File: config.mk
export PLATFORM = asap7
export DESIGN_NAME = sd_cmd_serdes
export DESIGN_NICKNAME = d
export VERILOG_FILES = /design/src/rtl/sd_cmd_serdes.sv
export SDC_FILE = /design/constraint.sdc
export NUM_CORES = 1
export LEC_CHECK = 0
export BUFFER_PORTS_ARGS = -buffer_cell BUFx3_ASAP7_75t_R
export CORE_ASPECT_RATIO = 1.25
export CORE_UTILIZATION = 50
export CORNER = BC
export CTS_BUF_LIST = BUFx8_ASAP7_75t_R
export DETAILED_ROUTE_END_ITERATION = 6
export MAX_ROUTING_LAYER = M5
export PLACE_DENSITY = 0.81
export SYNTH_ARGS = -nofsm -noshare
export SYNTH_HDL_FRONTEND = slang
export SYNTH_SLANG_ARGS = --single-unit
File: constraint.sdc
# times in ps, capacitances in fF
create_clock -name iClock_SD_Host -period 560 [get_ports iClock_SD_Host]
set_clock_uncertainty 20 [all_clocks]
set_input_delay 140 -clock iClock_SD_Host [delete_from_list [all_inputs] [get_ports iClock_SD_Host]]
set_output_delay 140 -clock iClock_SD_Host [all_outputs]
set_load 0.5 [all_outputs]
File: src/rtl/sd_cmd_serdes.sv
// SD CMD-line bit engine: serialises a 40-bit command with CRC7 and end bit,
// then captures, CRC-checks and hands upstream the card response.
module sd_cmd_serdes #(
  parameter int unsigned NCR_MAX    = 64,
  parameter int unsigned NCC_CYCLES = 8
) (
  input  logic         iClock_SD_Host,
  input  logic         iReset,
  input  logic         iStrobe_cmd,
  input  logic [39:0]  iCmd_frame,
  input  logic         iResp_none,
  input  logic         iResp_long,
  input  logic         iResp_check_crc,
  input  logic         iAck_resp,
  output logic         oSerial_ready,
  output logic         oAck_cmd,
  output logic         oStrobe_resp,
  output logic [135:0] oResponse,
  output logic         oTimeout,
  output logic         oCrc_error,
  output logic         oCmd_oe,
  output logic         oCmd_bit,
  input  logic         iCmd_pin
);

  localparam int unsigned WAIT_W = $clog2(NCR_MAX + 1);
  localparam int unsigned NCC_W  = $clog2(NCC_CYCLES + 1);

  typedef enum logic [2:0] {IDLE, SEND, WAIT_START, RECV, RESP, NCC} state_t;
  state_t state, stateNext;

  logic [39:0]       txShift;
  logic [6:0]        txCrc;
  logic [5:0]        sendCnt;
  logic              respNone, respLong, checkCrc;
  logic [WAIT_W-1:0] waitCnt;
  logic [7:0]        rxCnt;
  logic [6:0]        rxCrc;
  logic [135:0]      rxShift;
  logic [NCC_W-1:0]  nccCnt;
  logic              timeoutFlag, crcErrFlag, ackPulse;

  logic sendDone, rxLast, waitExpired, nccDone, inWindow;

  function automatic logic [6:0] crc7Step(input logic [6:0] crc, input logic b);
    logic fb;
    fb = b ^ crc[6];
    return {crc[5:0], 1'b0} ^ (fb ? 7'h09 : 7'h00);
  endfunction

  assign sendDone    = (sendCnt == 6'd47);
  assign rxLast      = (rxCnt == (respLong ? 8'd135 : 8'd47));
  assign waitExpired = (waitCnt == WAIT_W'(NCR_MAX));
  assign nccDone     = (nccCnt == NCC_W'(NCC_CYCLES - 1));
  // CRC covers everything between the header and the CRC field itself
  assign inWindow    = respLong ? (rxCnt >= 8'd8 && rxCnt <= 8'd127)
                                : (rxCnt >= 8'd1 && rxCnt <= 8'd39);

  always_ff @(posedge iClock_SD_Host or negedge iReset) begin
    if (!iReset) state <= IDLE;
    else         state <= stateNext;
  end

  always_comb begin
    stateNext = state;
    case (state)
      IDLE:       if (iStrobe_cmd) stateNext = SEND;
      SEND:       if (sendDone) stateNext = respNone ? NCC : WAIT_START;
      WAIT_START: begin
        if (!iCmd_pin)        stateNext = RECV;
        else if (waitExpired) stateNext = RESP;
      end
      RECV:       if (rxLast) stateNext = RESP;
      RESP:       if (iAck_resp) stateNext = NCC;
      NCC:        if (nccDone) stateNext = IDLE;
      default:    stateNext = IDLE;
    endcase
  end

  always_comb begin
    oSerial_ready = (state == IDLE);
    oCmd_oe       = (state == SEND);
    oStrobe_resp  = (state == RESP);
    oCmd_bit      = 1'b1;
    if (state == SEND) begin
      if (sendCnt < 6'd40)      oCmd_bit = txShift[39];
      else if (sendCnt < 6'd47) oCmd_bit = txCrc[6];
    end
  end

  always_ff @(posedge iClock_SD_Host or negedge iReset) begin
    if (!iReset) begin
      txShift     <= '0;
      txCrc       <= '0;
      sendCnt     <= '0;
      respNone    <= 1'b0;
      respLong    <= 1'b0;
      checkCrc    <= 1'b0;
      waitCnt     <= '0;
      rxCnt       <= '0;
      rxCrc       <= '0;
      rxShift     <= '0;
      nccCnt      <= '0;
      timeoutFlag <= 1'b0;
      crcErrFlag  <= 1'b0;
      ackPulse    <= 1'b0;
    end else begin
      ackPulse <= 1'b0;
      case (state)
        IDLE: if (iStrobe_cmd) begin
          txShift  <= iCmd_frame;
          respNone <= iResp_none;
          respLong <= iResp_long;
          checkCrc <= iResp_check_crc;
          txCrc    <= '0;
          sendCnt  <= '0;
          rxShift  <= '0;
          rxCrc    <= '0;
          rxCnt    <= '0;
          ackPulse <= 1'b1;
        end
        SEND: begin
          sendCnt <= sendCnt + 6'd1;
          if (sendCnt < 6'd40) begin
            txCrc   <= crc7Step(txCrc, txShift[39]);
            txShift <= {txShift[38:0], 1'b0};
          end else begin
            txCrc <= {txCrc[5:0], 1'b0};
          end
          if (sendDone) begin
            waitCnt <= WAIT_W'(1);
            nccCnt  <= '0;
          end
        end
        WAIT_START: begin
          waitCnt <= waitCnt + WAIT_W'(1);
          if (!iCmd_pin) begin
            rxShift <= {rxShift[134:0], iCmd_pin};
            rxCnt   <= 8'd1;
          end else if (waitExpired) begin
            timeoutFlag <= 1'b1;
          end
        end
        RECV: begin
          rxShift <= {rxShift[134:0], iCmd_pin};
          rxCnt   <= rxCnt + 8'd1;
          if (inWindow) rxCrc <= crc7Step(rxCrc, iCmd_pin);
          // On the last bit the received CRC field sits in rxShift[6:0]
          if (rxLast) begin
            if (respLong) crcErrFlag <= (rxCrc != rxShift[6:0]);
            else          crcErrFlag <= (checkCrc && (rxCrc != rxShift[6:0])) || !iCmd_pin;
          end
        end
        RESP: if (iAck_resp) nccCnt <= '0;
        NCC: begin
          nccCnt <= nccCnt + NCC_W'(1);
          if (nccDone) begin
            timeoutFlag <= 1'b0;
            crcErrFlag  <= 1'b0;
          end
        end
        default: ;
      endcase
    end
  end

  assign oAck_cmd   = ackPulse;
  assign oResponse  = rxShift;
  assign oTimeout   = timeoutFlag;
  assign oCrc_error = crcErrFlag;

endmodule
==> results.sh, run 1 <==
export IMPL_status="finished, final reports clean"
export IMPL_combPwrFrac=0.063
export IMPL_grt_pass1_vias=9154
export IMPL_drive_gt1_frac=0.251
export IMPL_design_die_area_um2=376
export IMPL_place_gp_congestion=0.585
export IMPL_nets=1342
export IMPL_drc_errors=0
export IMPL_power_internal_mw=0.779
export IMPL_maxCapViolCount=0
export IMPL_initial_core_util=0.508
export IMPL_wl_mm=2.82
export IMPL_overflow=0
export IMPL_slew_viol_final=0
export IMPL_post_route_min_period_ps=473
export IMPL_hold_buffers=0
export IMPL_synth_avg_cell_area_um2=0.167
export IMPL_cts_made_buffers=24
export IMPL_max_freq_ghz=2.11
export IMPL_fillCellCount=1425
export IMPL_slew_headroom=0.176
export IMPL_vdd_ir_drop_max_mv=2.89
export IMPL_synth_seq_area_share=0.562
export IMPL_die_width_um=17.5
export IMPL_viasPerCell=6.84
export IMPL_boundaryPins=191
export IMPL_dieHeight_um=21.4
export IMPL_portBuffers=190
export IMPL_ff_latch_area_um2=84.9
export IMPL_synth_top_area_frac=0.562
export IMPL_syn2layout_area_growth_pct=21.6
export IMPL_core_um2=297
export IMPL_tns_ps=0
export IMPL_multi_input_area_um2=53.7
export IMPL_hold_viol=0
export IMPL_wl_per_cell_um=1.94
export IMPL_numClockSinks=224
export IMPL_synth_most_common_cell="DFFASRHQNx1"
export IMPL_clk_pin_slew_worst_paths_ps=13
export IMPL_startpoint="state[1]"
export IMPL_yosysUniqueCellTypes=37
export IMPL_n_antenna_cell=0
export IMPL_hpwlAfterDp_mm=2.01
export IMPL_power_mw=1.03
export IMPL_synth_largest_area_cell="DFFASRHQNx1"
export IMPL_cts_buffer_depth=3
export IMPL_postCtsSetupBuffers=0
export IMPL_synth_async_reset_ratio=1.00
export IMPL_tightest_slew_ps=264
export IMPL_grt_first_pass_wirelength_mm=4.57
export IMPL_postRouteAntennaNets=0
export IMPL_switching_share=0.245
export IMPL_syn_inst=905
export IMPL_ys_seq_elements=224
export IMPL_grt_usage=0.117
export IMPL_min_from="txCrc[5]"
export IMPL_htree_levels=1
export IMPL_clock_latency_ps=61
export IMPL_period_share=0.844
export IMPL_clock_root_buffer="BUFx8"
export IMPL_synth_top_cells_by_count="DFFASRHQNx1, INVx1, OAI22x1"
export IMPL_dp_slack_ps=160
export IMPL_cts_tree="built"
export IMPL_min_path_type="flop to flop"
export IMPL_cp_required_ps=400
export IMPL_critPathKind="flop to output pin"
export IMPL_power_leakage_nw=118
export IMPL_vias=9937
export IMPL_ys_flop_type="DFFASRHQNx1"
export IMPL_power_switching_mw=0.253
export IMPL_seq_power_share=0.485
export IMPL_rsz0062_at_grt="false"
export IMPL_setup_viol=0
export IMPL_cp_arrival_ps=313
export IMPL_worstReg2RegStart="state[1]"
export IMPL_setup_ws_ps=87.1
export IMPL_first_iter_violations=274
export IMPL_setup_worst_path_end_class="output pin"
export IMPL_yosys_top_cells_area="DFFASRHQNx1, OAI22x1, INVx1, AOI21x1, OA211x2"
export IMPL_yosysWarningCount=1
export IMPL_power_frac_clock=0.451
export IMPL_critPathLaunchType="flop"
export IMPL_cts_resized=0
export IMPL_rows=71
export IMPL_path_max_fanout=24
export IMPL_drtPass1Iterations=4
export IMPL_grt_max_degree=89
export IMPL_power_per_cell_area_nw_per_um2=5620
export IMPL_syn_area_um2=151
==> state kept, by name, indices dropped and copies added, names as in the netlist <==
signal      cells
waitCnt         7
nccCnt          4
sendCnt         6
checkCrc        1
rxCrc           7
txCrc           7
respNone        1
oCrc_error      1
oResponse     136
oTimeout        1
rxCnt           8
respLong        1
oAck_cmd        1
txShift        40
state           3
==> power groups by stage <==
stage               clock network (mW)  logic [mW]  registers (mW)
global route                     0.489      0.0699           0.501
CTS                              0.472      0.0653           0.501
finish                           0.466      0.0656           0.501
global placement                     0      0.0649           0.512
detailed placement                   0      0.0652           0.512
floorplan                            0      0.0286           0.510
==> per-stage QoR <==
stage,hold slack [ps],cells,area [um2],util
6_report,16.3,1452,184,0.618
3_3_place_gp,17.4,1410,178,0.598
4_1_cts,17.0,1452,184,0.618
2_1_floorplan,16.2,1128,161,-
5_1_grt,18.2,1452,184,0.618
3_5_place_dp,17.9,1410,178,0.598
==> cell families after synthesis <==
group           synth area share
other cells             0.000290
xor+xnor                  0.0127
flops                      0.562
buf+inv                   0.0819
simple gates              0.0785
compound gates             0.264
==> cell usage in the layout, fill, tap and decap left out, drive strengths merged <==
cell	n
AND5	1
AO21	34
OA31	1
OA211	43
XNOR2	2
BUF	232
OR4	7
OAI22	137
OR5	2
OA21	16
AO22	4
OR2	7
AND4	5
AOI221	1
AOI21	46
AOI211	1
AND2	9
NAND3	2
INV	173
OAI21	26
AOI22	2
NOR2	8
DFFASRHQN	224
XOR2	10
AO32	4
OR3	25
AND3	11
NAND2	53
TIEHI	224
==> worst paths after layout <==
check                           endpoint  slack, ps  depth (start not counted)
max                             oCmd_bit         87                          5
min                             txCrc[6]         16                          1
max reg2reg                   txShift[7]        184                          6
min reg2reg                     txCrc[6]         16                          1
max in group asynchronous  oResponse[20]        326                          2
min in group asynchronous       txCrc[2]         65                          1
==> critical path, cell delays in order, from the launching register on <==
cell	delay, ps
DFFASRHQNx1	70
INVx1	39
OR3x2	47
INVx2	44
NAND2x1	21
BUFx3	15
==> final cells by class <==
class	count	area share
inverter	163	0.0393
timing repair buffer	200	0.0966
clock buffer	32	0.0305
sequential	224	0.462
clock inverter	10	0.00254
multi-input combinational	457	0.293
tap	142	0.0226
tie	224	0.0534
==> per-layer routing <==
metal,wire (um),global-route usage,part of all wire,vias up
M7,0,-,0,-
M6,0,-,0,0
M5,105,0.0240,0.037,0
M4,304,0.0240,0.11,111
M3,1390,0.176,0.49,612
M2,1020,0.219,0.36,5571
M1,-,-,-,3643
Note: power is estimated with default switching activity, not from simulation.
==> inputs of run 2 (changes only) <==
ABC_AREA = 1   (was not set)
PLACE_DENSITY = 0.84   (was 0.81)
clock period = 410 ps   (was 560 ps; I/O delays follow)
==> results.sh, run 2 <==
export IMPL_drc_errors=0
export IMPL_portBuffers=190
export IMPL_vdd_ir_drop_max_mv=5.83
export IMPL_grt_max_degree=81
export IMPL_placed_area_um2=183
export IMPL_slowest_delay_ps=70
export IMPL_setup_viol=0
export IMPL_nets=1442
export IMPL_drive_gt1_frac=0.229
export IMPL_max_freq_ghz=2.77
export IMPL_synth_async_reset_ratio=1.00
export IMPL_hold_viol=0
export IMPL_cp_required_ps=288
export IMPL_slew_viol_final=0
export IMPL_grt_first_pass_wirelength_mm=4.88
export IMPL_synth_top_cells_by_count="DFFASRHQNx1, INVx1, AO22x1"
export IMPL_overflow=0
export IMPL_hpwlAfterDp_mm=2.25
export IMPL_post_route_min_period_ps=361
export IMPL_power_per_cell_area_nw_per_um2=14500
export IMPL_setup_worst_path_end_class="output pin"
export IMPL_tns_ps=0
export IMPL_clock_latency_ps=63
export IMPL_power_frac_clock=0.229
export IMPL_period_share=0.880
export IMPL_critPathBufInv=3
export IMPL_status="finished, final reports clean"
export IMPL_grt_pass1_vias=9640
export IMPL_grt_usage=0.122
export IMPL_first_iter_violations=245
export IMPL_htree_levels=1
export IMPL_syn2layout_area_growth_pct=21.0
export IMPL_cts_resized=0
export IMPL_n_antenna_cell=0
export IMPL_initial_core_util=0.509
export IMPL_cts_tree="built"
export IMPL_critPathLaunchType="flop"
export IMPL_dieHeight_um=21.8
export IMPL_power_switching_mw=1.11
export IMPL_seq_power_share=0.334
export IMPL_tightest_slew_ps=131
export IMPL_maxCapViolCount=0
export IMPL_viasPerCell=6.74
export IMPL_ys_flop_type="DFFASRHQNx1"
export IMPL_postRouteAntennaNets=0
export IMPL_hold_path_depth=1
export IMPL_postCtsSetupBuffers=0
export IMPL_cts_made_buffers=24
export IMPL_yosysUniqueCellTypes=32
export IMPL_synth_avg_cell_area_um2=0.156
export IMPL_combPwrFrac=0.438
export IMPL_min_path_type="flop to flop"
export IMPL_power_internal_mw=1.64
export IMPL_cts_buffer_depth=3
export IMPL_boundaryPins=191
export IMPL_ys_seq_elements=224
export IMPL_power_leakage_nw=86.8
export IMPL_place_gp_congestion=0.575
export IMPL_clk_pin_slew_worst_paths_ps=11
export IMPL_yosysWarningCount=1
export IMPL_switching_share=0.403
export IMPL_design_die_area_um2=387
export IMPL_rows=72
export IMPL_rsz0062_at_grt="false"
export IMPL_largest_reg_flops=136
export IMPL_drtPass1Iterations=4
export IMPL_crit_cells=6
export IMPL_ff2ff_path_depth=6
export IMPL_hold_ws_ps=19.0
export IMPL_synth_seq_area_share=0.544
export IMPL_slew_headroom=0.589
export IMPL_cp_slowest_cell="DFFASRHQNx1"
export IMPL_crit_chain="INVx6 > NOR2x2 > NAND2x2 > INVx3 > NAND2x1 > BUFx3"
export IMPL_syn_inst=998
export IMPL_core_um2=307
export IMPL_dp_slack_ps=102
export IMPL_numClockSinks=224
export IMPL_mostFrequentLayoutCells="DFFASRHQNx1, TIEHIx1, INVx1"
export IMPL_wl_per_cell_um=1.98
export IMPL_die_width_um=17.8
export IMPL_cp_arrival_ps=238
export IMPL_power_mw=2.75
export IMPL_synth_most_common_cell="DFFASRHQNx1"
export IMPL_critical_path_top_delay_family="flip-flops"
export IMPL_syn_area_um2=156
export IMPL_setup_ws_ps=49.4
export IMPL_synth_top_area_frac=0.544
export IMPL_clock_root_buffer="BUFx8"
export IMPL_vias=10479
export IMPL_path_max_fanout=10
export IMPL_yosys_top_cells_area="DFFASRHQNx1, AO22x1, INVx1, NAND2x1, NOR2x1"
export IMPL_wl_mm=3.07
export IMPL_hold_buffers=0
export IMPL_synth_largest_area_cell="DFFASRHQNx1"
export IMPL_fin_area_um2=189
export IMPL_critPathKind="flop to output pin"
run 2: through the flow:
step,std cells,utilization
after CTS,1555,0.616
after global routing,1555,0.616
after detailed placement,1512,0.597
after global placement,1512,0.597
final,1555,0.616
after floorplan,1221,-
run 2: cell families (layout without fill, tap and decap cells):
group                  count (synthesis)  after routing  share of synthesized area
AO/OA/AOI/OAI                        283            283                      0.212
buffers and inverters                252            442                     0.0894
flip-flops                           224            224                      0.544
AND/OR/NAND/NOR                      221            221                      0.137
XOR/XNOR                              17             17                     0.0175
other                                  1            224                   0.000280
run 2: layout make-up:
class,count,area [um2]
tap,144,4.20
clock inverter,12,0.554
clock buffer,31,5.42
timing repair buffer,204,18.1
sequential,224,84.9
tie,224,9.80
inverter,195,8.69
fill,1457,118
multi-input combinational,521,57.2
run 2: power groups by stage:
stage          combinational (mW)  sequential, mW  clock, mW
6_report                     1.20           0.916      0.628
5_1_grt                      1.26           0.923      0.658
4_1_cts                      1.20           0.916      0.632
3_5_place_dp                 1.20           0.927          0
3_3_place_gp                 1.18           0.926          0
2_1_floorplan                1.16           0.899          0
run 2: path summary, 6_finish.rpt:
kind                       startpoint       endpoint  slack [ps]
max                          state[1]       oCmd_bit          49
min                         nccCnt[2]      nccCnt[2]          19
min reg2reg                 nccCnt[2]      nccCnt[2]          19
max in group asynchronous      iReset  oResponse[30]         232
min in group asynchronous      iReset  oResponse[52]          40
max reg2reg                  state[0]    txShift[10]         102
run 2: metal layers:
| layer | vias to the layer above | routed length, um | share of wire | track usage |
|---|---|---|---|---|
| M6 | 0 | 0 | 0 | - |
| M1 | 3812 | - | - | - |
| M5 | 0 | 100 | 0.033 | 0.0214 |
| M7 | - | 0 | 0 | - |
| M2 | 5847 | 1020 | 0.33 | 0.205 |
| M3 | 695 | 1650 | 0.54 | 0.206 |
| M4 | 125 | 309 | 0.10 | 0.0246 |
==> inputs of run 3 (changes only) <==
ABC_AREA = 0   (was 1)
==> results.sh, run 3 (same netlist as run 1, synthesis figures left out) <==
export IMPL_boundaryPins=191
export IMPL_power_leakage_nw=120
export IMPL_numClockSinks=224
export IMPL_grt_first_pass_wirelength_mm=4.65
export IMPL_place_gp_congestion=0.591
export IMPL_postRouteAntennaNets=0
export IMPL_htree_levels=1
export IMPL_clk_pin_slew_worst_paths_ps=12
export IMPL_slew_headroom=0.487
export IMPL_seq_power_share=0.474
export IMPL_critPathKind="flop to output pin"
export IMPL_core_um2=297
export IMPL_combPwrFrac=0.063
export IMPL_status="finished, final reports clean"
export IMPL_cts_tree="built"
export IMPL_hpwlAfterDp_mm=2.07
export IMPL_nets=1354
export IMPL_hold_buffers=0
export IMPL_cts_buffer_depth=3
export IMPL_m2Wirelength_um=986
export IMPL_rows=71
export IMPL_wl_per_cell_um=1.94
export IMPL_min_path_type="flop to flop"
export IMPL_hold_ws_ps=18.2
export IMPL_clock_root_buffer="BUFx8"
export IMPL_wl_mm=2.85
export IMPL_switching_share=0.245
export IMPL_min_from="txCrc[0]"
export IMPL_tns_ps=0
export IMPL_drc_errors=0
export IMPL_drtPass1Iterations=4
export IMPL_hold_path_depth=1
export IMPL_cp_required_ps=288
export IMPL_power_per_cell_area_nw_per_um2=7790
export IMPL_rr_endpoint="txShift[7]"
export IMPL_worstReg2RegStart="state[1]"
export IMPL_setup_worst_path_end_class="output pin"
export IMPL_cts_made_buffers=25
export IMPL_multi_input_area_um2=53.7
export IMPL_setup_viol=0
export IMPL_path_max_fanout=19
export IMPL_grt_pass1_vias=9350
export IMPL_overflow=0
export IMPL_tightest_slew_ps=164
export IMPL_vdd_ir_drop_max_mv=3.10
export IMPL_fillCellCount=1443
export IMPL_cp_arrival_ps=261
export IMPL_hold_end="txCrc[1]"
export IMPL_vias=10042
export IMPL_viasPerCell=6.85
export IMPL_first_iter_violations=326
export IMPL_max_freq_ghz=2.61
export IMPL_period_share=0.935
export IMPL_dieHeight_um=21.4
export IMPL_grt_max_degree=92
export IMPL_largest_reg_flops=136
export IMPL_initial_core_util=0.508
export IMPL_ff_latch_area_um2=84.9
export IMPL_post_route_min_period_ps=383
export IMPL_grt_usage=0.119
export IMPL_syn2layout_area_growth_pct=22.7
export IMPL_ff2ff_path_depth=6
export IMPL_slew_viol_final=0
export IMPL_power_switching_mw=0.354
export IMPL_design_die_area_um2=376
export IMPL_wl_m3_mm=1.45
export IMPL_die_width_um=17.5
export IMPL_critPathLaunchType="flop"
export IMPL_rsz0062_at_grt="false"
export IMPL_dr_wl_m4_um=317
export IMPL_r2r_slack_ps=90
export IMPL_portBuffers=190
export IMPL_clock_latency_ps=62
export IMPL_n_antenna_cell=0
export IMPL_cts_resized=0
export IMPL_power_internal_mw=1.09
export IMPL_maxCapViolCount=0
export IMPL_postCtsSetupBuffers=0
export IMPL_mostFrequentLayoutCells="DFFASRHQNx1, TIEHIx1, BUFx3"
export IMPL_drive_gt1_frac=0.261
export IMPL_hold_viol=0
export IMPL_power_frac_clock=0.463
-- run 3: cell types whose count changed in the layout (fill, tap and decap cells not counted), sizes merged, moves of 33 or more --
cell,delta
INV,-33
OAI22,+134
NAND2,-44
NOR2,-80
AOI21,+38
OA211,+42
AO22,-133
-- run 3: power groups by stage --
stage                     registers (mW)  clock network (mW)  logic (mW)
after global routing               0.685               0.700      0.0966
after detailed placement           0.699                   0      0.0902
after floorplan                    0.697                   0      0.0390
final                              0.684               0.668      0.0906
after global placement             0.699                   0      0.0895
after CTS                          0.684               0.676      0.0904
-- run 3: how the worst max path moves through the flow --
stage                from  endpoint  slack [ps]  cells past startpoint
2_1_floorplan  sendCnt[0]  oCmd_bit         144                      5
3_3_place_gp     state[2]  oCmd_bit         100                      5
3_5_place_dp     state[2]  oCmd_bit          95                      5
4_1_cts          state[2]  oCmd_bit          28                      5
5_1_grt          state[2]  oCmd_bit          19                      5
6_report         state[2]  oCmd_bit          27                      5
-- run 3: critical path, stage by stage (launching register included) --
cell and delay (ps):
DFFASRHQNx1 71, INVx1 33, OR3x2 37, INVx2 27, NAND2x1 10, BUFx3 14
-- run 3: per-stage QoR --
step	std cells	total power, mW	worst slack, ps	utilization	cell area, um2
after global routing	1466	1.48	18.9	0.623	185
after floorplan	1128	0.736	144	-	161
after global placement	1421	0.789	99.6	0.601	179
final	1466	1.44	26.7	0.623	185
after CTS	1466	1.45	27.8	0.623	185
after detailed placement	1421	0.790	95.0	0.601	179
-- run 3: per-layer routing --
metal,share of wire,vias to the layer above,GRT usage
M7,0,-,-
M6,0,0,-
M5,0.033,0,0.0216
M4,0.11,103,0.0244
M3,0.51,646,0.184
M2,0.35,5624,0.216
M1,-,3669,-
-- run 3: layout make-up --
class | count | share of cell area
tie cells | 224 | 0.0529
flip-flops and latches | 224 | 0.458
well taps | 142 | 0.0224
repair buffers | 211 | 0.102
inverters | 163 | 0.0390
clock buffers | 34 | 0.0321
clock inverters | 11 | 0.00331
multi-input cells | 457 | 0.290
